This run uses the IHP SG13G2 PDK with a modified .lib file. The gates' delay, capacitance and power values were changed, so the results differ from those of the original IHP SG13G2. The other PDK files (.lef, .gds, wire RC) are unchanged.

===== src/rtl/encrypt_pipe.sv =====
// encrypt_pipe: byte encryption pipeline (classify -> Caesar shift -> rotating-key XOR).
// The input byte is registered first, then it passes through the classify, shift and XOR
// stages, so a byte sampled with en at edge N shows up on v/dout after edge N+3.
//
// Ports:
//   clk                 rising-edge clock
//   rst                 asynchronous active-high reset
//   en, din[7:0]        plaintext byte and its valid strobe
//   k1, k2, k3 [7:0]    XOR keys, sampled by the XOR stage
//   rot_freq[2:0]       bytes per key before rotating, 0 = k1 only
//   shift_en            enable alphabetic shift (sampled by the shift stage)
//   shift_amt[2:0]      shift distance 0..7
//   mode                0 = shift forward, 1 = shift backward
//   v, dout[7:0]        ciphertext byte and its valid strobe; dout holds when v = 0
//
// Configuration macro: ENCRYPT_KEY_ROT_EN
//   defined     -> k1/k2/k3 rotation driven by rot_freq
//   not defined -> every byte is XORed with k1, rot_freq ignored
module encrypt_pipe (
  input  logic       clk,
  input  logic       rst,
  input  logic       en,
  input  logic [7:0] din,
  input  logic [7:0] k1,
  input  logic [7:0] k2,
  input  logic [7:0] k3,
  input  logic [2:0] rot_freq,
  input  logic       shift_en,
  input  logic [2:0] shift_amt,
  input  logic       mode,
  output logic       v,
  output logic [7:0] dout
);

  // Input capture
  logic       s0_valid_q, s0_valid_d;
  logic [7:0] s0_data_q, s0_data_d;
  // Classify stage
  logic       s1_valid_q, s1_valid_d;
  logic [7:0] s1_data_q, s1_data_d;
  logic       s1_upper_q, s1_upper_d;
  logic       s1_lower_q, s1_lower_d;
  // Shift stage
  logic       s2_valid_q, s2_valid_d;
  logic [7:0] s2_data_q, s2_data_d;
  // XOR stage / outputs
  logic       v_q, v_d;
  logic [7:0] dout_q, dout_d;

  logic [7:0] fwd_sum, back_diff, shifted;
  logic [7:0] key_sel;

  always_comb begin
    s0_valid_d = en;
    s0_data_d  = en ? din : s0_data_q;

    s1_valid_d = s0_valid_q;
    s1_data_d  = s1_data_q;
    s1_upper_d = s1_upper_q;
    s1_lower_d = s1_lower_q;
    if (s0_valid_q) begin
      s1_data_d  = s0_data_q;
      s1_upper_d = (s0_data_q >= 8'h41) && (s0_data_q <= 8'h5a);
      s1_lower_d = (s0_data_q >= 8'h61) && (s0_data_q <= 8'h7a);
    end
  end

  // Shift stays inside the byte's own case range; amt <= 7 keeps the 8-bit math in range.
  always_comb begin
    fwd_sum   = s1_data_q + {5'd0, shift_amt};
    back_diff = s1_data_q - {5'd0, shift_amt};
    shifted   = s1_data_q;
    if (shift_en && (s1_upper_q || s1_lower_q)) begin
      if (!mode) begin
        shifted = fwd_sum;
        if (fwd_sum > (s1_upper_q ? 8'h5a : 8'h7a)) shifted = fwd_sum - 8'd26;
      end else begin
        shifted = back_diff;
        if (back_diff < (s1_upper_q ? 8'h41 : 8'h61)) shifted = back_diff + 8'd26;
      end
    end
    s2_valid_d = s1_valid_q;
    s2_data_d  = s1_valid_q ? shifted : s2_data_q;
  end

`ifdef ENCRYPT_KEY_ROT_EN
  typedef enum logic [1:0] {KeyK1, KeyK2, KeyK3} key_ptr_e;
  key_ptr_e   ptr_q, ptr_d;
  logic [2:0] cnt_q, cnt_d;

  always_comb begin
    ptr_d   = ptr_q;
    cnt_d   = cnt_q;
    key_sel = k1;
    if (rot_freq != 3'd0) begin
      unique case (ptr_q)
        KeyK2:   key_sel = k2;
        KeyK3:   key_sel = k3;
        default: key_sel = k1;
      endcase
    end
    // Pointer/count only move on valid bytes; >= lets a lowered rot_freq rotate at once.
    if (s2_valid_q) begin
      if (rot_freq == 3'd0) begin
        ptr_d = KeyK1;
        cnt_d = 3'd0;
      end else if (cnt_q >= rot_freq - 3'd1) begin
        cnt_d = 3'd0;
        unique case (ptr_q)
          KeyK1:   ptr_d = KeyK2;
          KeyK2:   ptr_d = KeyK3;
          default: ptr_d = KeyK1;
        endcase
      end else begin
        cnt_d = cnt_q + 3'd1;
      end
    end
  end

  always_ff @(posedge clk or posedge rst) begin
    if (rst) begin
      ptr_q <= KeyK1;
      cnt_q <= 3'd0;
    end else begin
      ptr_q <= ptr_d;
      cnt_q <= cnt_d;
    end
  end
`else
  logic unused_rot;
  assign unused_rot = ^{rot_freq, k2, k3};
  assign key_sel    = k1;
`endif

  always_comb begin
    v_d    = s2_valid_q;
    dout_d = s2_valid_q ? (s2_data_q ^ key_sel) : dout_q;
  end

  always_ff @(posedge clk or posedge rst) begin
    if (rst) begin
      s0_valid_q <= 1'b0;
      s0_data_q  <= 8'h00;
      s1_valid_q <= 1'b0;
      s1_data_q  <= 8'h00;
      s1_upper_q <= 1'b0;
      s1_lower_q <= 1'b0;
      s2_valid_q <= 1'b0;
      s2_data_q  <= 8'h00;
      v_q        <= 1'b0;
      dout_q     <= 8'h00;
    end else begin
      s0_valid_q <= s0_valid_d;
      s0_data_q  <= s0_data_d;
      s1_valid_q <= s1_valid_d;
      s1_data_q  <= s1_data_d;
      s1_upper_q <= s1_upper_d;
      s1_lower_q <= s1_lower_d;
      s2_valid_q <= s2_valid_d;
      s2_data_q  <= s2_data_d;
      v_q        <= v_d;
      dout_q     <= dout_d;
    end
  end

  assign v    = v_q;
  assign dout = dout_q;

endmodule

===== config.mk =====
export PLATFORM = ihp-sg13g2
export DESIGN_NAME = encrypt_pipe
export DESIGN_NICKNAME = d
export VERILOG_FILES = /design/src/rtl/encrypt_pipe.sv
export SDC_FILE = /design/constraint.sdc
export NUM_CORES = 1
export LEC_CHECK = 0
export ABC_AREA = 1
export BUFFER_PORTS_ARGS = -buffer_cell sg13g2_buf_2
export CORE_MARGIN = 25
export CORE_UTILIZATION = 57
export CTS_BUF_LIST = sg13g2_buf_8
export DETAILED_ROUTE_END_ITERATION = 8
export LIB_FILES = /design/modified/sg13g2_stdcell_typ_1p20V_25C.lib
export PLACE_DENSITY = 0.81
export SYNTH_ARGS = -nofsm -noshare
export SYNTH_HDL_FRONTEND = slang
export SYNTH_SLANG_ARGS = --single-unit

===== constraint.sdc =====
create_clock -name clk -period 2.6 [get_ports clk]
set_input_delay 0.13 -clock clk [delete_from_list [all_inputs] [get_ports clk]]
set_output_delay 0.13 -clock clk [all_outputs]
set_load 0.02 [all_outputs]

===== ihp-sg13g2_excerpts/config.mk =====
# Excerpt of ihp-sg13g2/config.mk
# A value set with ?= is a default, which the design's own settings replace.
export DONT_USE_CELLS += \
sg13g2_lgcp_1 \
sg13g2_sighold \
sg13g2_slgcp_1 \
sg13g2_dfrbp_2
export IO_PLACER_V ?= Metal2
export IO_PLACER_H ?= Metal3
export CORE_MARGIN ?= 17.5
export PLACE_DENSITY ?= 0.65
export MIN_ROUTING_LAYER    ?= Metal2
export MAX_ROUTING_LAYER    ?= Metal5

===== ihp-sg13g2_excerpts/tech.lef =====
# Excerpt of ihp-sg13g2/lef/sg13g2_tech.lef
LAYER Metal1
  TYPE ROUTING ;
  DIRECTION HORIZONTAL ;
  PITCH 0.42 ;
  WIDTH 0.16 ;
END Metal1
LAYER Metal2
  TYPE ROUTING ;
  DIRECTION VERTICAL ;
  PITCH 0.48 ;
  WIDTH 0.20 ;
END Metal2
LAYER Metal3
  TYPE ROUTING ;
  DIRECTION HORIZONTAL ;
  PITCH 0.42 ;
  WIDTH 0.20 ;
END Metal3
LAYER Metal4
  TYPE ROUTING ;
  DIRECTION VERTICAL ;
  PITCH 0.48 ;
  WIDTH 0.20 ;
END Metal4
LAYER Metal5
  TYPE ROUTING ;
  DIRECTION HORIZONTAL ;
  PITCH 0.42 ;
  WIDTH 0.20 ;
END Metal5
# Excerpt of ihp-sg13g2/lef/sg13g2_stdcell.lef
SITE CoreSite
  CLASS CORE ;
  SIZE 0.48 BY 3.78 ;
END CoreSite

===== ihp-sg13g2_excerpts/setRC.tcl =====
# Excerpt of ihp-sg13g2/setRC.tcl
# kohm/um and pF/um, for estimates until the routed wires are extracted.
set_layer_rc -layer Metal2 -resistance 2.53519E-03 -capacitance 1.69121E-04
set_layer_rc -layer Metal3 -resistance 1.54329E-03 -capacitance 1.82832E-04
set_layer_rc -layer Metal4 -resistance 6.31424E-04 -capacitance 1.66454E-04
set_layer_rc -layer Metal5 -resistance 6.84051E-04 -capacitance 8.57431E-05
set_wire_rc -signal -resistance 2.07259E-03 -capacitance 1.73072E-04
set_wire_rc -clock -resistance 2.48603E-03 -capacitance 1.44812E-04

===== ihp-sg13g2_excerpts/modified/cells.lib =====
/* modified .lib: these are not the original PDK's values */
/* An excerpt, not the whole library; the values are the modified ones that the flow read. Cells:
   for some kinds of gate, the type with the most total area after synthesis (run 1). Some cells of
   the worst setup path after synthesis (run 1) are included. Delay tables are given for some arcs
   of that path, cut to the rows and columns near its slews and loads. The other tables are samples,
   cut to their first index points. Other cells, attributes and tables are omitted. */
/* /design/modified/sg13g2_stdcell_typ_1p20V_25C.lib (modified) */
library (sg13g2_stdcell_typ_1p20V_25C) {
  delay_model : table_lookup;
  capacitive_load_unit (1,pf);
  leakage_power_unit : "1pW";
  time_unit : "1ns";
  voltage_unit : "1V";
  nom_voltage : 1.2;
  power_lut_template (POWER_7x7ds1) {
    variable_1 : input_transition_time;
    variable_2 : total_output_net_capacitance;
  }
  lu_table_template (TIMING_DELAY_7x7ds1) {
    variable_1 : input_net_transition;
    variable_2 : total_output_net_capacitance;
  }
  power_lut_template (passive_POWER_7x1ds1) {
    variable_1 : input_transition_time;
  }
  cell (sg13g2_a21oi_1) {
    area : 9.072;
    cell_leakage_power : 65.2519;
    pin (Y) {
      direction : "output";
      function : "!((A1*A2)+B1)";
      timing () {
        related_pin : "A1";
        timing_sense : negative_unate;
        timing_type : combinational;
        cell_rise (TIMING_DELAY_7x7ds1) {
          index_1 ("0.0186, 0.0966, 0.174");
          index_2 ("0.001, 0.0234, 0.039");
          values ( \
            "0.0469102, 0.178703, 0.268736", \
            "0.0726478, 0.211162, 0.301619", \
            "0.0867366, 0.238452, 0.33006" \
          );
        }
      }
    }
    pin (A1) {
      direction : "input";
      capacitance : 0.00268239;
    }
    pin (A2) {
      direction : "input";
      capacitance : 0.00271405;
    }
    pin (B1) {
      direction : "input";
      capacitance : 0.00256168;
    }
  }
  cell (sg13g2_buf_1) {
    area : 7.2576;
    cell_leakage_power : 65.087;
    pin (X) {
      direction : "output";
      function : "A";
      timing () {
        related_pin : "A";
        timing_sense : positive_unate;
        timing_type : combinational;
        cell_rise (TIMING_DELAY_7x7ds1) {
          index_1 ("0.0186, 0.0966, 0.174");
          index_2 ("0.001, 0.0234, 0.039");
          values ( \
            "0.0616291, 0.142991, 0.197025", \
            "0.102888, 0.185043, 0.239165", \
            "0.128697, 0.211766, 0.265785" \
          );
        }
      }
    }
    pin (A) {
      direction : "input";
      capacitance : 0.00237656;
    }
  }
  cell (sg13g2_dfrbpq_1) {
    area : 48.9888;
    cell_leakage_power : 224.627;
    pin (Q) {
      direction : "output";
      function : "IQ";
      timing () {
        related_pin : "CLK";
        timing_sense : non_unate;
        timing_type : rising_edge;
        cell_rise (TIMING_DELAY_7x7ds1) {
          index_1 ("0.0186, 0.0966");
          index_2 ("0.001, 0.0234");
          values ( \
            "0.15006, 0.212694", \
            "0.186128, 0.249314" \
          );
        }
      }
    }
    pin (CLK) {
      direction : "input";
      capacitance : 0.0025758;
      internal_power () {
        rise_power (passive_POWER_7x1ds1) {
          index_1 ("0.0186, 0.0966, 0.174");
          values ( \
            "0.0118201, 0.0114067, 0.011435" \
          );
        }
      }
    }
    pin (D) {
      direction : "input";
      capacitance : 0.00132025;
    }
    pin (RESET_B) {
      direction : "input";
      capacitance : 0.00473059;
    }
    ff (IQ,IQN) {
      clear : "RESET_B'";
      clocked_on : "CLK";
      next_state : "D";
    }
  }
  cell (sg13g2_inv_1) {
    area : 5.4432;
    cell_leakage_power : 27.0914;
    pin (Y) {
      direction : "output";
      function : "!(A)";
      timing () {
        related_pin : "A";
        timing_sense : negative_unate;
        timing_type : combinational;
        cell_rise (TIMING_DELAY_7x7ds1) {
          index_1 ("0.0186, 0.0966");
          index_2 ("0.001, 0.0234, 0.039");
          values ( \
            "0.0267341, 0.110366, 0.166578", \
            "0.0517834, 0.165593, 0.224045" \
          );
        }
      }
    }
    pin (A) {
      direction : "input";
      capacitance : 0.00249468;
    }
  }
  cell (sg13g2_mux2_1) {
    area : 18.144;
    cell_leakage_power : 103.462;
    pin (X) {
      direction : "output";
      function : "(!S*A0)+(S*A1)";
      timing () {
        related_pin : "A0";
        timing_sense : positive_unate;
        timing_type : combinational;
        cell_rise (TIMING_DELAY_7x7ds1) {
          index_1 ("0.0186, 0.0966, 0.174");
          index_2 ("0.001, 0.0234, 0.039");
          values ( \
            "0.0738744, 0.139909, 0.181417", \
            "0.107082, 0.173428, 0.215026", \
            "0.12968, 0.196861, 0.238592" \
          );
        }
      }
    }
    pin (A0) {
      direction : "input";
      capacitance : 0.002002;
    }
    pin (A1) {
      direction : "input";
      capacitance : 0.00207692;
    }
    pin (S) {
      direction : "input";
      capacitance : 0.00363622;
    }
  }
  cell (sg13g2_nand2_1) {
    area : 7.2576;
    cell_leakage_power : 29.2484;
    pin (Y) {
      direction : "output";
      function : "!(A*B)";
    }
    pin (A) {
      direction : "input";
      capacitance : 0.00227988;
    }
    pin (B) {
      direction : "input";
      capacitance : 0.00235271;
    }
  }
  cell (sg13g2_nand2_2) {
    area : 10.8864;
    pin (Y) {
      direction : "output";
      function : "!(A*B)";
      timing () {
        related_pin : "A";
        timing_sense : negative_unate;
        timing_type : combinational;
        cell_rise (TIMING_DELAY_7x7ds1) {
          index_1 ("0.0186, 0.0966");
          index_2 ("0.001, 0.0468, 0.078");
          values ( \
            "0.0239204, 0.101431, 0.152177", \
            "0.0455971, 0.151342, 0.203849" \
          );
        }
        cell_fall (TIMING_DELAY_7x7ds1) {
          index_1 ("0.0186, 0.0966");
          index_2 ("0.001, 0.0468");
          values ( \
            "0.032478, 0.15033", \
            "0.0569371, 0.198765" \
          );
        }
      }
    }
    pin (A) {
      direction : "input";
      capacitance : 0.00441738;
    }
    pin (B) {
      direction : "input";
      capacitance : 0.00451337;
    }
  }
  cell (sg13g2_nor2_1) {
    area : 7.2576;
    cell_leakage_power : 51.4126;
    pin (Y) {
      direction : "output";
      function : "!(A+B)";
      internal_power () {
        related_pin : "B";
        rise_power (POWER_7x7ds1) {
          index_1 ("0.0186, 0.0966, 0.174");
          index_2 ("0.001, 0.0234");
          values ( \
            "0.00300584, 0.00356805", \
            "0.00289359, 0.00322721", \
            "0.00310094, 0.00319745" \
          );
        }
      }
    }
    pin (A) {
      direction : "input";
      capacitance : 0.00273661;
    }
    pin (B) {
      direction : "input";
      capacitance : 0.00262715;
    }
  }
  cell (sg13g2_nor2_2) {
    area : 10.8864;
    pin (Y) {
      direction : "output";
      function : "!(A+B)";
      timing () {
        related_pin : "B";
        timing_sense : negative_unate;
        timing_type : combinational;
        cell_fall (TIMING_DELAY_7x7ds1) {
          index_1 ("0.0186, 0.0966, 0.174, 0.3294, 0.6408");
          index_2 ("0.001, 0.0234");
          values ( \
            "0.0189668, 0.045706", \
            "0.037088, 0.0835678", \
            "0.0466385, 0.108349", \
            "0.0581549, 0.14434", \
            "0.0727386, 0.194447" \
          );
        }
      }
    }
    pin (A) {
      direction : "input";
      capacitance : 0.00522299;
    }
    pin (B) {
      direction : "input";
      capacitance : 0.00504389;
    }
  }
  cell (sg13g2_nor3_2) {
    area : 16.3296;
    pin (Y) {
      direction : "output";
      function : "!(A+B+C)";
      timing () {
        related_pin : "A";
        timing_sense : negative_unate;
        timing_type : combinational;
        cell_rise (TIMING_DELAY_7x7ds1) {
          index_1 ("0.0966, 0.174");
          index_2 ("0.001, 0.0468");
          values ( \
            "0.0910948, 0.289796", \
            "0.105384, 0.310664" \
          );
        }
      }
    }
    pin (A) {
      direction : "input";
      capacitance : 0.00518372;
    }
    pin (B) {
      direction : "input";
      capacitance : 0.00517662;
    }
    pin (C) {
      direction : "input";
      capacitance : 0.00501466;
    }
  }
  cell (sg13g2_o21ai_1) {
    area : 9.072;
    cell_leakage_power : 50.656;
    pin (Y) {
      direction : "output";
      function : "!((A1+A2)*B1)";
      timing () {
        related_pin : "A1";
        timing_sense : negative_unate;
        timing_type : combinational;
        cell_rise (TIMING_DELAY_7x7ds1) {
          index_1 ("0.0186, 0.0966");
          index_2 ("0.001, 0.0234");
          values ( \
            "0.103604, 0.346622", \
            "0.14779, 0.39685" \
          );
        }
      }
    }
    pin (A1) {
      direction : "input";
      capacitance : 0.00333783;
    }
    pin (A2) {
      direction : "input";
      capacitance : 0.00330719;
    }
    pin (B1) {
      direction : "input";
      capacitance : 0.00317753;
    }
  }
  cell (sg13g2_xnor2_1) {
    area : 14.5152;
    cell_leakage_power : 112.965;
    pin (Y) {
      direction : "output";
      function : "!(A^B)";
      timing () {
        related_pin : "B";
        timing_sense : non_unate;
        timing_type : combinational;
        cell_fall (TIMING_DELAY_7x7ds1) {
          index_1 ("0.0186, 0.0966");
          index_2 ("0.001, 0.0234");
          values ( \
            "0.0392161, 0.128824", \
            "0.0634788, 0.163153" \
          );
        }
      }
      internal_power () {
        related_pin : "B";
        rise_power (POWER_7x7ds1) {
          index_1 ("0.0186, 0.0966, 0.174");
          index_2 ("0.001, 0.0234, 0.039");
          values ( \
            "0.0116934, 0.0116448, 0.0113795", \
            "0.0111977, 0.0114294, 0.0113731", \
            "0.0112059, 0.0114499, 0.0113691" \
          );
        }
      }
    }
    pin (A) {
      direction : "input";
      capacitance : 0.00517205;
    }
    pin (B) {
      direction : "input";
      capacitance : 0.00468125;
    }
  }
}

The following results are with the modified .lib, not the original.
Yosys cells after proc, flatten, opt, wreduce, memory -nomap -nowiden
Index checks and enable logic that the tools add are counted.
{"block": "word_totals", "regBits": 38, "inputBits": 43, "output_inout_bits": 9, "wordCells": 31}
{"block": "op_classes", "n_addsub": 4, "n_lt_le_gt_ge": 6, "n_mux": 6, "n_bitwise": 1, "reduce_logical": 4}
{"cell": "8-bit 2-to-1 mux", "n": 4}
{"cell": "8-bit by 7-bit >= comparator with 1-bit output, second input constant", "n": 2}
{"cell": "8-bit by 7-bit <= comparator with 1-bit output, second input constant", "n": 2}
{"cell": "6-bit 2-to-1 mux", "n": 2}
{"cell": "8-bit by 3-bit adder with 8-bit output", "n": 1}
{"cell": "8-bit by 5-bit adder with 8-bit output, second input constant", "n": 1}
{"cell": "8-bit by 7-bit greater-than comparator with 1-bit output", "n": 1}
{"cell": "8-bit by 7-bit < comparator with 1-bit output", "n": 1}
{"cell": "8-bit by 3-bit subtractor with 8-bit output", "n": 1}
{"cell": "8-bit by 5-bit subtractor with 8-bit output, second input constant", "n": 1}
{"cell": "8-bit bitwise XOR", "n": 1}
{"cell": "1-bit logical AND", "n": 3}
{"cell": "1-bit logical OR", "n": 1}

Logic depth before layout (Yosys ltp)
Gate-level depths: netlist (run 1).
{"block": "logic_depth", "word_depth": 5, "mapped_depth": 18, "ltp_nobuf": 18}

Least setup slack after synthesis (run 1)
Ideal clock, no wire load.
{"block": "synth_timing", "path_kind": "flip-flop to flip-flop", "from": "reg s1_data_q[1]", "to": "reg s2_data_q[4]", "setup_time_ps": 114, "arrival_time_ps": 1388, "required_time_ps": 2486, "slack_ps": 1098, "path_stages_with_launch": 16, "n_path_buf": 0, "period_less_slack_ps": 1502, "cell_sequence": "dfrbpq_1 xor2_1 nor2_2 nor2_2 nor2_2 nor3_2 nand3_1 nor2_2 xnor2_1 nor3_2 nand2_1 nand2_1 nand2_2 nand2_2 nand2_2 nand2_2"}
{"block": "synth_via", "elab_chain_cells": 5, "elab_cells_between_ends": 10, "classes_between": "4 x add/sub; 2 x order compare; 4 x mux"}
{"item": "from (decl)", "line": "40", "rtl": "logic [7:0] s1_data_q, s1_data_d;"}
{"item": "from (signal assigned)", "line": "156", "rtl": "s1_data_q <= s1_data_d;"}
{"item": "8-bit by 3-bit adder with 8-bit output / 8-bit by 3-bit subtractor with 8-bit output (equally long branches)", "line": "70, 71"}
{"item": "8-bit by 5-bit subtractor with 8-bit output, or another cell as far along", "line": "76", "rtl": "if (fwd_sum > (s1_upper_q ? 8'h5a : 8'h7a)) shifted = fwd_sum - 8'd26;"}
{"item": "8-bit 2-to-1 mux (on tied branches)", "line": "76, 79"}
{"item": "8-bit 2-to-1 mux (*)", "line": "74", "rtl": "if (!mode) begin"}
{"item": "8-bit 2-to-1 mux (*)", "line": "73", "rtl": "if (shift_en && (s1_upper_q || s1_lower_q)) begin"}
{"item": "to (signal assigned)", "line": "160", "rtl": "s2_data_q <= s2_data_d;"}
{"item": "to (decl)", "line": "45", "rtl": "logic [7:0] s2_data_q, s2_data_d;"}
Every way passes the cells marked *; elsewhere a longest branch is shown, timed or not.
A chain may end at the register's enable or synchronous reset.

Worst setup path in the final report (run 1)
{"block": "layout_timing", "from": "reg s1_data_q[2]", "to": "reg s2_data_q[2]"}
{"block": "layout_via", "elab_chain_cells": 5, "elab_cells_between_ends": 10, "classes_between": "4 x add/sub; 2 x order compare; 4 x mux"}
{"item": "8-bit by 3-bit adder with 8-bit output / 8-bit by 3-bit subtractor with 8-bit output (equally long branches)", "line": "70, 71"}
{"item": "8-bit by 5-bit subtractor with 8-bit output, or another cell as far along", "line": "76"}
{"item": "8-bit 2-to-1 mux (on tied branches)", "line": "76, 79"}
{"item": "8-bit 2-to-1 mux", "line": "74"}
{"item": "8-bit 2-to-1 mux (*)", "line": "73"}
Marked as above.

Use of the excerpt's cells after synthesis (run 1)
{"cell_type": "dfrbpq_1", "n": 38, "area_um2": 1861.6}
{"cell_type": "nor2_1", "n": 46, "area_um2": 333.8}
{"cell_type": "xnor2_1", "n": 23, "area_um2": 333.8}
{"cell_type": "a21oi_1", "n": 31, "area_um2": 281.2}
{"cell_type": "nand2_1", "n": 37, "area_um2": 268.5}
{"cell_type": "inv_1", "n": 36, "area_um2": 196.0}
{"cell_type": "o21ai_1", "n": 14, "area_um2": 127.0}
{"cell_type": "nand2_2", "n": 9, "area_um2": 98.0}
{"cell_type": "nor2_2", "n": 6, "area_um2": 65.3}
{"cell_type": "nor3_2", "n": 4, "area_um2": 65.3}
{"cell_type": "buf_1", "n": 6, "area_um2": 43.5}
{"cell_type": "mux2_1", "n": 2, "area_um2": 36.3}
{"cell_type": "types not in the excerpt (13)", "n": 42, "area_um2": 440.9}
{"cell_type": "all cells", "n": 294, "area_um2": 4151.3}

Slew, load and delay along the worst setup path after synthesis (run 1)
Ideal clock, no wire load.
{"block": "synth_path_start", "path_kind": "flip-flop to flip-flop", "launch_clock_arrival_ns": 0.0000}
{"cell_type": "dfrbpq_1", "pins": "CLK to Q", "edge_in_out": "rise to rise", "input_slew_ns": 0.0000, "load_cap_pF": 0.0160, "cell_delay_ns": 0.1834}
{"cell_type": "xor2_1", "pins": "A to X", "edge_in_out": "rise to rise", "input_slew_ns": 0.0719, "load_cap_pF": 0.0198, "cell_delay_ns": 0.1962}
{"cell_type": "nor2_2", "pins": "B to Y", "edge_in_out": "rise to fall", "input_slew_ns": 0.1789, "load_cap_pF": 0.0049, "cell_delay_ns": 0.0579}
{"cell_type": "nor2_2", "pins": "B to Y", "edge_in_out": "fall to rise", "input_slew_ns": 0.0409, "load_cap_pF": 0.0099, "cell_delay_ns": 0.0629}
{"cell_type": "nor2_2", "pins": "B to Y", "edge_in_out": "rise to fall", "input_slew_ns": 0.0594, "load_cap_pF": 0.0074, "cell_delay_ns": 0.0391}
{"cell_type": "nor3_2", "pins": "C to Y", "edge_in_out": "fall to rise", "input_slew_ns": 0.0408, "load_cap_pF": 0.0093, "cell_delay_ns": 0.0872}
{"cell_type": "nand3_1", "pins": "A to Y", "edge_in_out": "rise to fall", "input_slew_ns": 0.0930, "load_cap_pF": 0.0096, "cell_delay_ns": 0.1457}
{"cell_type": "nor2_2", "pins": "B to Y", "edge_in_out": "fall to rise", "input_slew_ns": 0.1300, "load_cap_pF": 0.0047, "cell_delay_ns": 0.0681}
{"cell_type": "xnor2_1", "pins": "B to Y", "edge_in_out": "rise to fall", "input_slew_ns": 0.0549, "load_cap_pF": 0.0189, "cell_delay_ns": 0.1257}
{"cell_type": "nor3_2", "pins": "A to Y", "edge_in_out": "fall to rise", "input_slew_ns": 0.1226, "load_cap_pF": 0.0103, "cell_delay_ns": 0.1368}
{"cell_type": "nand2_1", "pins": "A to Y", "edge_in_out": "rise to fall", "input_slew_ns": 0.1014, "load_cap_pF": 0.0022, "cell_delay_ns": 0.0703}
{"cell_type": "nand2_1", "pins": "A to Y", "edge_in_out": "fall to rise", "input_slew_ns": 0.0484, "load_cap_pF": 0.0045, "cell_delay_ns": 0.0492}
{"cell_type": "nand2_2", "pins": "A to Y", "edge_in_out": "rise to fall", "input_slew_ns": 0.0415, "load_cap_pF": 0.0043, "cell_delay_ns": 0.0487}
{"cell_type": "nand2_2", "pins": "B to Y", "edge_in_out": "fall to rise", "input_slew_ns": 0.0367, "load_cap_pF": 0.0045, "cell_delay_ns": 0.0416}
{"cell_type": "nand2_2", "pins": "A to Y", "edge_in_out": "rise to fall", "input_slew_ns": 0.0304, "load_cap_pF": 0.0043, "cell_delay_ns": 0.0451}
{"cell_type": "nand2_2", "pins": "A to Y", "edge_in_out": "fall to rise", "input_slew_ns": 0.0374, "load_cap_pF": 0.0013, "cell_delay_ns": 0.0297}
{"block": "synth_capture", "arrival_time_ns": 1.3876, "required_time_ns": 2.4857, "slack_ns": 1.0981}

The following results are with the modified .lib, not the original.
==> reports/summary.md, run 1 <==
* Area growth, synth to finish: 13.8%
* fill count: 371
* startpoint class of the critical path: flip-flop
* post-synthesis cell type with the largest combined area: dfrbpq_1
* initial antenna violation count: 0
* count of final setup violators: 0
* post-synthesis instance area: 4150 um^2
* number of maximum-capacitance constraint violations: 0
* cell breakdown of the critical path: xor2_1 -> nor2b_1 -> nor2b_2 -> nor3_2 -> xnor2_1 -> nand2_1 -> nand2_1 -> nor2_1 -> nor2b_2 -> buf_1 -> nor2b_1 -> xnor2_1 -> a21oi_1 -> a21oi_1 -> nor2_1
* Multi-input gate area: 2040 um^2
* count of hold-fix buffers inserted at cts: 0
* final weighted congestion of routability-driven global placement: 0.497
* hold endpoint: s0_valid_q$_DFF_PP0_
* Util after Layout: 0.672
* worst slew margin relative to its limit: 0.890
* standby leakage power: 73.2 nW
* flip-flop and latch area: 1860 um^2
* RR Startpoint: s1_data_q[2]$_DFFE_PP0P_
* first-pass GRT wire length: 10.8 mm
* row cnt: 22
* top_reg_cell synth: dfrbpq_1
* via count normalized by instance count: 5.52
* die extent in x: 135 um
* post-layout net count: 388
* count of pins on the block boundary: 52
* cell with the largest stage delay on the worst path: dfrbpq_1
* largest net degree at the start of global routing: 9
* Routed WL: 6.60 mm
* CP Max Fanout: 5
* area of the core region: 7030 um^2
* number of well taps: 0
* largest delay contributor family on the critical path: simple AND/OR/NAND/NOR gates
* Crit path arrival time: 1.92 ns
* time the worst path needs with I/O delays and setup: 1.81 ns
* number of design-rule violations left by the first detailed-router iteration: 65
* Cells after Synth: 294
* DR WL/cell: 19.1 um
* IO Port Bufs: 32
* number of nets produced by synthesis: 337
* unrepaired setup endpoints after global routing: no
* worst path required time: 2.70 ns
* All-Layer GR Usage: 0.0527
* detailed-placement wirelength estimate: 5.34 mm
* buffer depth of the longest clock path: 2
* biggest area contributors in the synthesized netlist: dfrbpq_1 45%, nor2_1 8.0%, xnor2_1 8.0%
* final hold violation count: 0
* total die area: 18300 um^2
* area share of the largest cell type after synthesis: 0.448
* type of the worst min-delay path: in -> reg
* power density over cell area: 364 nW/um^2
* transition time of the tightest slew-check pin: 0.275 ns
* Setup TNS: 0 ns
* Max Clock Skew: 0.00528 ns
* setup slack on the worst flop-to-flop path: 0.79 ns
* pins over their fanout limit: 0
* Buffers & Inverters on Critical Path: 1
* outcome: complete, no violations
* Post-route DRC: 0
* cell depth of the worst hold path: 1
* crit-path max cell delay: 0.21 ns
* cell chosen for the clock root: buf_8
* source of the worst hold timing path: en
* DR vias: 1903
* capturing point of the worst reg2reg path: s2_data_q[2]$_DFFE_PP0P_
* count of cell types in the netlist: 25
* CTS tree: done
* Critical Path Sink Type: flip-flop
* Starting Density: 0.591
* share of cells above drive strength 1: 0.191
* sinks on the clock net: 38
* sequential cell area fraction in the yosys report: 0.448
* clock buffers created by TritonCTS: 9
* Pins Over Slew Limit: 0
* y dimension of the die: 135 um
* count of cells along the worst register-to-register path: 15
* Clk pin slew, worst setup/hold paths: 0.03 ns
* crit share post-route: 0.698
* count of buffers added by post-CTS timing repair for setup: 0
* clock latency at the later pin of the worst-skew pair: 0.22 ns
* diode count: 0
* overall overflow remaining after global route: 0
* maximum VDD drop: 2.31 mV
* number of synthesized register bits: 38
* number of antenna-violating nets in the routed design: 0
* 1st-pass router iterations: 4
* Synth Area per Inst: 14.1 um^2
* Setup CP Type: reg -> reg
* maximum operating frequency: 551 MHz
* number of global-route vias before repair: 1895
* Post-CTS Resized: 0
* deepest level of the CTS H-tree: 3
* number of warnings printed during yosys synthesis: 1
==> synth_stat cells, types with 5 or more instances <==
| master | number |
|---|---|
| nor2_2 | 6 |
| nand2_1 | 37 |
| o21ai_1 | 14 |
| a21oi_1 | 31 |
| xnor2_1 | 23 |
| nand4_1 | 5 |
| dfrbpq_1 | 38 |
| inv_1 | 36 |
| buf_1 | 6 |
| nand2_2 | 9 |
| nor3_1 | 9 |
| nor2b_1 | 10 |
| nor2_1 | 46 |
==> routing by layer <==
metal,share of wire,global-route usage,wire length [um]
Metal2,0.55,0.136,3650
Metal3,0.41,0.0811,2740
Metal4,0.032,0,208
Metal5,0,0,0
==> flip-flops by register name, indices dropped and copies added, names as in the netlist <==
name	count
s1_valid_q	1
dout	8
s2_valid_q	1
s0_data_q	8
s0_valid_q	1
s1_lower_q	1
s1_data_q	8
v	1
s2_data_q	8
s1_upper_q	1
==> area by class of cell <==
cell class,instances,area share
multi-input cells,212,0.431
clock inverters,2,0.00231
inverters,38,0.0446
repair buffers,46,0.0830
clock buffers,9,0.0449
flip-flops and latches,38,0.394
==> report_power, final <==
group / switching (mW) / internal, mW / total (mW)
clock: 0.148 / 0.263 / 0.412
sequential: 0.0283 / 0.928 / 0.956
combinational: 0.180 / 0.173 / 0.352
total: 0.356 / 1.36 / 1.72
==> worst max-delay path by stage <==
stage,from,endpoint,slack (ns),cells after the start
after CTS,s1_data_q[0]$_DFFE_PP0P_,s2_data_q[2]$_DFFE_PP0P_,0.80,17
final,s1_data_q[2]$_DFFE_PP0P_,s2_data_q[2]$_DFFE_PP0P_,0.79,15
after detailed placement,shift_amt[0],s2_data_q[2]$_DFFE_PP0P_,0.81,18
after global routing,s1_data_q[0]$_DFFE_PP0P_,s2_data_q[2]$_DFFE_PP0P_,0.52,17
after global placement,s1_data_q[0]$_DFFE_PP0P_,s2_data_q[2]$_DFFE_PP0P_,0.84,17
after floorplan,s1_data_q[1]$_DFFE_PP0P_,s2_data_q[4]$_DFFE_PP0P_,1.10,15
==> through the flow <==
stage / instances / instance area, um^2 / setup slack, ns / hold WS (ns) / power, mW
after floorplan: 294 / 4150 / 1.10 / 0.161 / 1.23
after global placement: 334 / 4500 / 0.843 / 0.210 / 1.30
after detailed placement: 334 / 4500 / 0.812 / 0.214 / 1.31
after CTS: 345 / 4720 / 0.801 / 0.0573 / 1.73
after global routing: 345 / 4720 / 0.524 / 0.0608 / 1.80
final: 345 / 4720 / 0.786 / 0.0653 / 1.72
==> kinds of logic after synthesis <==
family / synth area share
compound gates: 0.104
xor+xnor: 0.0944
buf+inv: 0.0612
flops: 0.448
mux: 0.00874
simple gates: 0.283
==> cells in the final DEF, fill, tap and decap left out <==
cell       n
nor2_1    46
inv_1     38
dfrbpq_1  38
nand2_1   37
buf_2     32
a21oi_1   31
xnor2_1   23
o21ai_1   14
buf_1     14
nor2b_1   10
nand2_2    9
nor3_1     9
buf_8      9
nor2_2     6
nand4_1    5
xor2_1     4
nor3_2     4
nand3_1    3
inv_2      2
nor2b_2    2
nand2b_1   2
mux2_1     2
nor4_2     1
nor4_1     1
a22oi_1    1
nand2b_2   1
a21o_1     1
Note: power is estimated with default switching activity, not from simulation.
==> run 2: changes to the inputs <==
==> constraint.sdc (replaced) <==
create_clock -name clk -period 1.8 [get_ports clk]
set_input_delay 0.09 -clock clk [delete_from_list [all_inputs] [get_ports clk]]
set_output_delay 0.09 -clock clk [all_outputs]
set_load 0.02 [all_outputs]
The following results are with the modified .lib, not the original.
==> run 2 against run 1 <==
Compared with the run above: global-route usage grew 0.13 points; cell area grew 3.0%; largest cell class unchanged; clock skew shrank 0.0015 ns; critical endpoint unchanged; clock-buffer cell count is the same; power grew 47%.
==> reports/summary.md, run 2 (synthesis gave the netlist of run 1 again) <==
* 1st-pass router iterations: 4, unchanged
* final hold violation count: 0, unchanged
* Area growth, synth to finish: 17.1%
* time the worst path needs with I/O delays and setup: 1.67 ns, -0.147 ns
* crit-path max cell delay: 0.20 ns, about the same
* Detail Route Metal4 WL: 161 um, -23%
* All-Layer GR Usage: 0.0541, +0.00134
* cell breakdown of the critical path: xor2_1 -> nor2_2 -> nor2_2 -> nor2_2 -> nor3_2 -> nand3_1 -> xnor2_1 -> nand2_2 -> nor2_2 -> nor2_2 -> nand2_2 -> xor2_1 -> nand2_1 -> a21oi_2 -> nor2_1
* crit-path most repeated cell: nor2_2
* Crit path arrival time: 1.78 ns, -0.14 ns
* die extent in x: 135 um, unchanged
* maximum operating frequency: 600 MHz, +8.8%
* number of antenna-violating nets in the routed design: 0, unchanged
* Buffers & Inverters on Critical Path: 0, -1
* number of maximum-capacitance constraint violations: 0, unchanged
* Pins Over Slew Limit: 0, unchanged
* area of the core region: 7030 um^2, unchanged
* first-pass GRT wire length: 11.0 mm, +1.2%
* diode count: 0, unchanged
* number of global-route vias before repair: 1884, -0.58%
* wire length on Metal3: 2.79 mm, +2.0%
* standby leakage power: 73.1 nW, about the same
* highest-count cells in the layout ignoring fill and taps: 44 x nor2_1, 38 x inv_1, 37 x nand2_1
* Setup CP Type: reg -> reg
* cell with the largest stage delay on the worst path: dfrbpq_2
* pins over their fanout limit: 0, unchanged
* largest net degree at the start of global routing: 9, unchanged
* source of the worst hold timing path: din[7]
* count of cells along the worst register-to-register path: 15, unchanged
* Critical Path Sink Type: flip-flop
* post-layout net count: 397, +2.3%
* transition time of the tightest slew-check pin: 0.287 ns, +0.0114 ns
* hold endpoint: s0_data_q[7]$_DFFE_PP0P_
* Clk pin slew, worst setup/hold paths: 0.03 ns, about the same
* via count normalized by instance count: 5.51, -0.19%
* number of design-rule violations left by the first detailed-router iteration: 136, +110%
* worst path required time: 1.92 ns, -0.78 ns
* IO Port Bufs: 32, unchanged
* largest delay contributor family on the critical path: simple AND/OR/NAND/NOR gates
* worst slew margin relative to its limit: 0.886, -0.00453
* row cnt: 22, unchanged
* count of pins on the block boundary: 52, unchanged
* crit share post-route: 0.926, +0.228
* outcome: complete, no violations
* buffer depth of the longest clock path: 2, unchanged
* type of the worst min-delay path: in -> reg
* setup slack on the worst flop-to-flop path: 0.13 ns, -0.65 ns
* number of well taps: 0, unchanged
* detailed-placement wirelength estimate: 5.39 mm, +1.0%
* y dimension of the die: 135 um, unchanged
* share of cells above drive strength 1: 0.223, +0.0319
* initial antenna violation count: 0, unchanged
* Max Clock Skew: 0.00377 ns, -0.00151 ns
* clock latency at the later pin of the worst-skew pair: 0.22 ns, about the same
* final weighted congestion of routability-driven global placement: 0.497, -0.10%
* capturing point of the worst reg2reg path: s2_data_q[2]$_DFFE_PP0P_
* most common cell after layout, fill and taps aside: nor2_1
* CP Max Fanout: 5, unchanged
* CTS tree: done
* maximum VDD drop: 4.45 mV, +93%
* total die area: 18300 um^2, unchanged
* sinks on the clock net: 38, unchanged
* Routed WL: 6.86 mm, +3.9%
* Total Power Consumption: 2.52 mW, +47%
* Post-route DRC: 0, unchanged
* DR vias: 1949, +2.4%
* Starting Density: 0.591, unchanged
* deepest level of the CTS H-tree: 3, unchanged
* startpoint class of the critical path: flip-flop
* count of final setup violators: 0, unchanged
* overall overflow remaining after global route: 0, unchanged
* DR WL/cell: 19.4 um, +1.3%
* clock buffers created by TritonCTS: 9, unchanged
* cell depth of the worst hold path: 2, +1
* Metal2 layer wirelength in the final routing: 3.90 mm, +6.8%
* Setup TNS: 0 ns, unchanged
* cell chosen for the clock root: buf_8
* power density over cell area: 519 nW/um^2, +43%
* RR Startpoint: s1_data_q[1]$_DFFE_PP0P_
* unrepaired setup endpoints after global routing: no
run 2: report_power, final:
part | total (mW) | switching, mW | internal, mW
registers | 1.38 | 0.0412 | 1.34
clock network | 0.595 | 0.215 | 0.380
logic | 0.546 | 0.274 | 0.272
total | 2.52 | 0.530 | 1.99
run 2: what timing repair did:
item,in CTS,in global routing
hold buffers,1,0
gates resized for setup,0,11
setup endpoints to repair,0,7
setup buffers,0,7
endpoints found under the hold margin,1,0
run 2: layer usage:
metal / GRT usage / share of wire
Metal2: 0.145 / 0.57
Metal3: 0.0791 / 0.41
Metal4: 0 / 0.023
Metal5: 0 / 0
run 2: final cells by class:
type,instances,area [um^2]
multi-input combinational,212,2080
clock inverter,2,10.9
clock buffer,9,212
fill,347,2160
timing repair buffer,55,484
inverter,38,210
sequential,38,1870
run 2: worst max path at each step:
stage,start,to,slack (ns),cells after the start
final,s1_data_q[1]$_DFFE_PP0P_,s2_data_q[2]$_DFFE_PP0P_,0.13,15
after floorplan,s1_data_q[1]$_DFFE_PP0P_,s2_data_q[4]$_DFFE_PP0P_,0.30,15
after global routing,s1_data_q[1]$_DFFE_PP0P_,s2_data_q[2]$_DFFE_PP0P_,0.005,15
after CTS,s1_data_q[0]$_DFFE_PP0P_,s2_data_q[2]$_DFFE_PP0P_,0.05,17
after global placement,shift_amt[0],s2_data_q[2]$_DFFE_PP0P_,0.14,17
after detailed placement,s1_data_q[0]$_DFFE_PP0P_,s2_data_q[2]$_DFFE_PP0P_,0.06,17
run 2: metrics by stage:
stage / hold slack [ns] / instance area (um^2) / cells / utilization / setup slack, ns
2_1_floorplan: 0.121 / 4150 / 294 / - / 0.298
3_3_place_gp: 0.207 / 4530 / 335 / 0.644 / 0.138
3_5_place_dp: 0.210 / 4530 / 335 / 0.644 / 0.0640
4_1_cts: 0.0494 / 4760 / 347 / 0.678 / 0.0470
5_1_grt: 0.0527 / 4860 / 354 / 0.692 / 0.00457
6_report: 0.0623 / 4860 / 354 / 0.692 / 0.133
run 2: worst reg2reg max path: cells and delay by family, from the launching register on:
family	cells	stage delay, ns
AO/OA/AOI/OAI	1	0.10
XOR/XNOR	3	0.38
flip-flops	1	0.20
AND/OR/NAND/NOR	11	0.89
==> run 3: changes to the inputs <==
--- a/config.mk
+++ b/config.mk
@@ -8,11 +8,13 @@
 export ABC_AREA = 1
 export BUFFER_PORTS_ARGS = -buffer_cell sg13g2_buf_2
 export CORE_MARGIN = 25
-export CORE_UTILIZATION = 57
+export CORE_UTILIZATION = 51
 export CTS_BUF_LIST = sg13g2_buf_8
 export DETAILED_ROUTE_END_ITERATION = 8
 export LIB_FILES = /design/modified/sg13g2_stdcell_typ_1p20V_25C.lib
-export PLACE_DENSITY = 0.81
+export PLACE_DENSITY = 0.77
+export RECOVER_POWER = 25
 export SYNTH_ARGS = -nofsm -noshare
 export SYNTH_HDL_FRONTEND = slang
 export SYNTH_SLANG_ARGS = --single-unit
+export TNS_END_PERCENT = 20
==> constraint.sdc (replaced) <==
create_clock -name clk -period 1.37 [get_ports clk]
set_input_delay 0.0685 -clock clk [delete_from_list [all_inputs] [get_ports clk]]
set_output_delay 0.0685 -clock clk [all_outputs]
set_load 0.02 [all_outputs]
The following results are with the modified .lib, not the original.
==> run 3 against run 2 <==
Compared with the run above: the run now ends with negative setup slack unresolved; worst hold slack got worse by 0.016 ns; final cell count up 14%; cell area rose by 6.9%; critical path depth increased by 2; clock-buffer cell count is the same; critical endpoint is now s2_data_q[6]$_DFFE_PP0P_; highest routed layer unchanged; sequential cell count stayed put; clock skew decreased by 0.0014 ns; global-route usage increased by 0.23 points; non-clock buffer count rose by 49; sequential power rose by 31%; maximum frequency down 0.92%.
==> reports/summary.md, run 3 (synthesis gave the netlist of run 1 again) <==
* initial antenna violation count: 0, unchanged
* buffer depth of the longest clock path: 2, unchanged
* Critical Path Sink Type: flip-flop
* y dimension of the die: 140 um, +3.6%
* number of design-rule violations left by the first detailed-router iteration: 110, -19%
* share of cells above drive strength 1: 0.199, -0.0247
* type of the worst min-delay path: in -> reg
* highest-count cells in the layout ignoring fill and taps: 68 x buf_1, 45 x nor2_1, 37 x inv_1
* pre-CTS setup slack: -0.321 ns, -0.385 ns
* Post-route DRC: 0, unchanged
* 1st-pass router iterations: 4, unchanged
* die extent in x: 140 um, +3.6%
* maximum VDD drop: 5.05 mV, +13%
* time the worst path needs with I/O delays and setup: 1.68 ns, +0.0155 ns
* crit share post-route: 1.23, +0.302
* Total Power Consumption: 3.41 mW, +35%
* CP Max Fanout: 3, -2
* Clk pin slew, worst setup/hold paths: 0.03 ns, about the same
* transition time of the tightest slew-check pin: 0.269 ns, -0.0172 ns
* via count normalized by instance count: 5.28, -4.2%
* IO Port Bufs: 32, unchanged
* deepest level of the CTS H-tree: 3, unchanged
* unrepaired setup endpoints after global routing: yes
* crit-path most repeated cell: buf_1
* final weighted congestion of routability-driven global placement: 0.497, +0.16%
* detailed-placement wirelength estimate: 6.03 mm, +12%
* most common cell after layout, fill and taps aside: buf_1
* first-pass GRT wire length: 12.7 mm, +16%
* Setup CP Type: reg -> reg
* Pins Over Slew Limit: 0, unchanged
* number of global-route vias before repair: 2170, +15%
* cell chosen for the clock root: buf_8
* power density over cell area: 656 nW/um^2, +26%
* largest delay contributor family on the critical path: simple AND/OR/NAND/NOR gates
* Routed WL: 7.49 mm, +9.3%
* worst slew margin relative to its limit: 0.893, +0.00686
* post-layout net count: 446, +12%
* pins over their fanout limit: 0, unchanged
* Max Clock Skew: 0.00235 ns, -0.00142 ns
* maximum operating frequency: 594 MHz, -0.92%
* cell breakdown of the critical path: buf_1 -> nor2_2 -> nor2_2 -> nor2_2 -> nor2_2 -> nor3_2 -> nand3_1 -> xnor2_1 -> buf_1 -> buf_1 -> buf_1 -> buf_1 -> nand2b_2 -> nand2_1 -> nand2_2 -> nand2_2 -> nand2_2
* number of well taps: 0, unchanged
* final hold violation count: 0, unchanged
* standby leakage power: 84.0 nW, +15%
* failing checks: negative setup slack
* startpoint class of the critical path: flip-flop
* final worst slack: -0.312 ns, -0.446 ns
* number of antenna-violating nets in the routed design: 0, unchanged
* Area growth, synth to finish: 25.2%
* number of maximum-capacitance constraint violations: 0, unchanged
* count of pins on the block boundary: 52, unchanged
* row cnt: 23, +4.5%
* clock latency at the later pin of the worst-skew pair: 0.22 ns, about the same
* DR WL/cell: 18.6 um, -4.0%
* sinks on the clock net: 38, unchanged
* worst hold slack after final layout: 0.0464 ns, -0.0159 ns
* total die area: 19700 um^2, +7.3%
* Crit path arrival time: 1.79 ns, about the same
* Buffers & Inverters on Critical Path: 5, +5
* outcome: finished with violations
* All-Layer GR Usage: 0.0563, +0.00229
* cell with the largest stage delay on the worst path: dfrbpq_1
* count of final setup violators: 7, +7
* Starting Density: 0.532, -0.0589
* area of the core region: 7800 um^2, +11%
* CTS tree: done
* overall overflow remaining after global route: 0, unchanged
* diode count: 0, unchanged
* largest net degree at the start of global routing: 9, unchanged
* DR vias: 2126, +9.1%
* crit-path max cell delay: 0.18 ns, -0.02 ns
* # placed instances: 384, +15%
* final standard cell count with taps included and fillers excluded: 403, +14%
* worst path required time: 1.47 ns, -0.45 ns
* clock buffers created by TritonCTS: 9, unchanged
[run 3: report_power, final]
part           switching, mW  internal, mW
Combinational          0.395         0.413
Clock                  0.289         0.500
Sequential            0.0506          1.76
Total                  0.735          2.67
[run 3: final cells by class]
class                   instances  area, um^2
inverters                      38         212
fillers                       409        2610
clock buffers                   9         212
clock inverters                 2        10.9
flip-flops and latches         38        1870
repair buffers                104         827
multi-input cells             212        2070
[run 3: timing repair]
action / CTS / global route
hold buffers: 1 / 0
gates resized for setup: 5 / 6
pin swaps: 11 / 9
hold endpoints to repair: 1 / 0
setup buffers: 6 / 1
endpoints found under the setup margin: 7 / 7
[run 3: path summary, 6_finish.rpt]
check	from	endpoint	cells past startpoint	slack (ns)
worst max-delay path	s1_data_q[0]$_DFFE_PP0P_	s2_data_q[6]$_DFFE_PP0P_	17	-0.31
worst min-delay path	din[6]	s0_data_q[6]$_DFFE_PP0P_	2	0.05
worst max register to register	s1_data_q[0]$_DFFE_PP0P_	s2_data_q[6]$_DFFE_PP0P_	17	-0.31
worst min register to register	s1_valid_q$_DFF_PP0_	s2_valid_q$_DFF_PP0_	0	0.23
max in group asynchronous	rst	dout[2]$_DFFE_PP0P_	4	0.69
min in group asynchronous	rst	s0_valid_q$_DFF_PP0_	2	0.14
[run 3: metrics by stage]
stage | util | cell area (um^2) | TNS [ns]
2_1_floorplan | - | 4150 | -0.675
3_3_place_gp | 0.624 | 4870 | -1.39
3_5_place_dp | 0.624 | 4870 | -1.80
4_1_cts | 0.662 | 5170 | -1.83
5_1_grt | 0.666 | 5200 | -2.79
6_report | 0.666 | 5200 | -1.69
[run 3: per-layer routing]
layer	track usage	routed length [um]	part of all wire
Metal4	0.00213	268	0.036
Metal2	0.147	4200	0.56
Metal3	0.0840	3020	0.40
Metal5	0	0	0
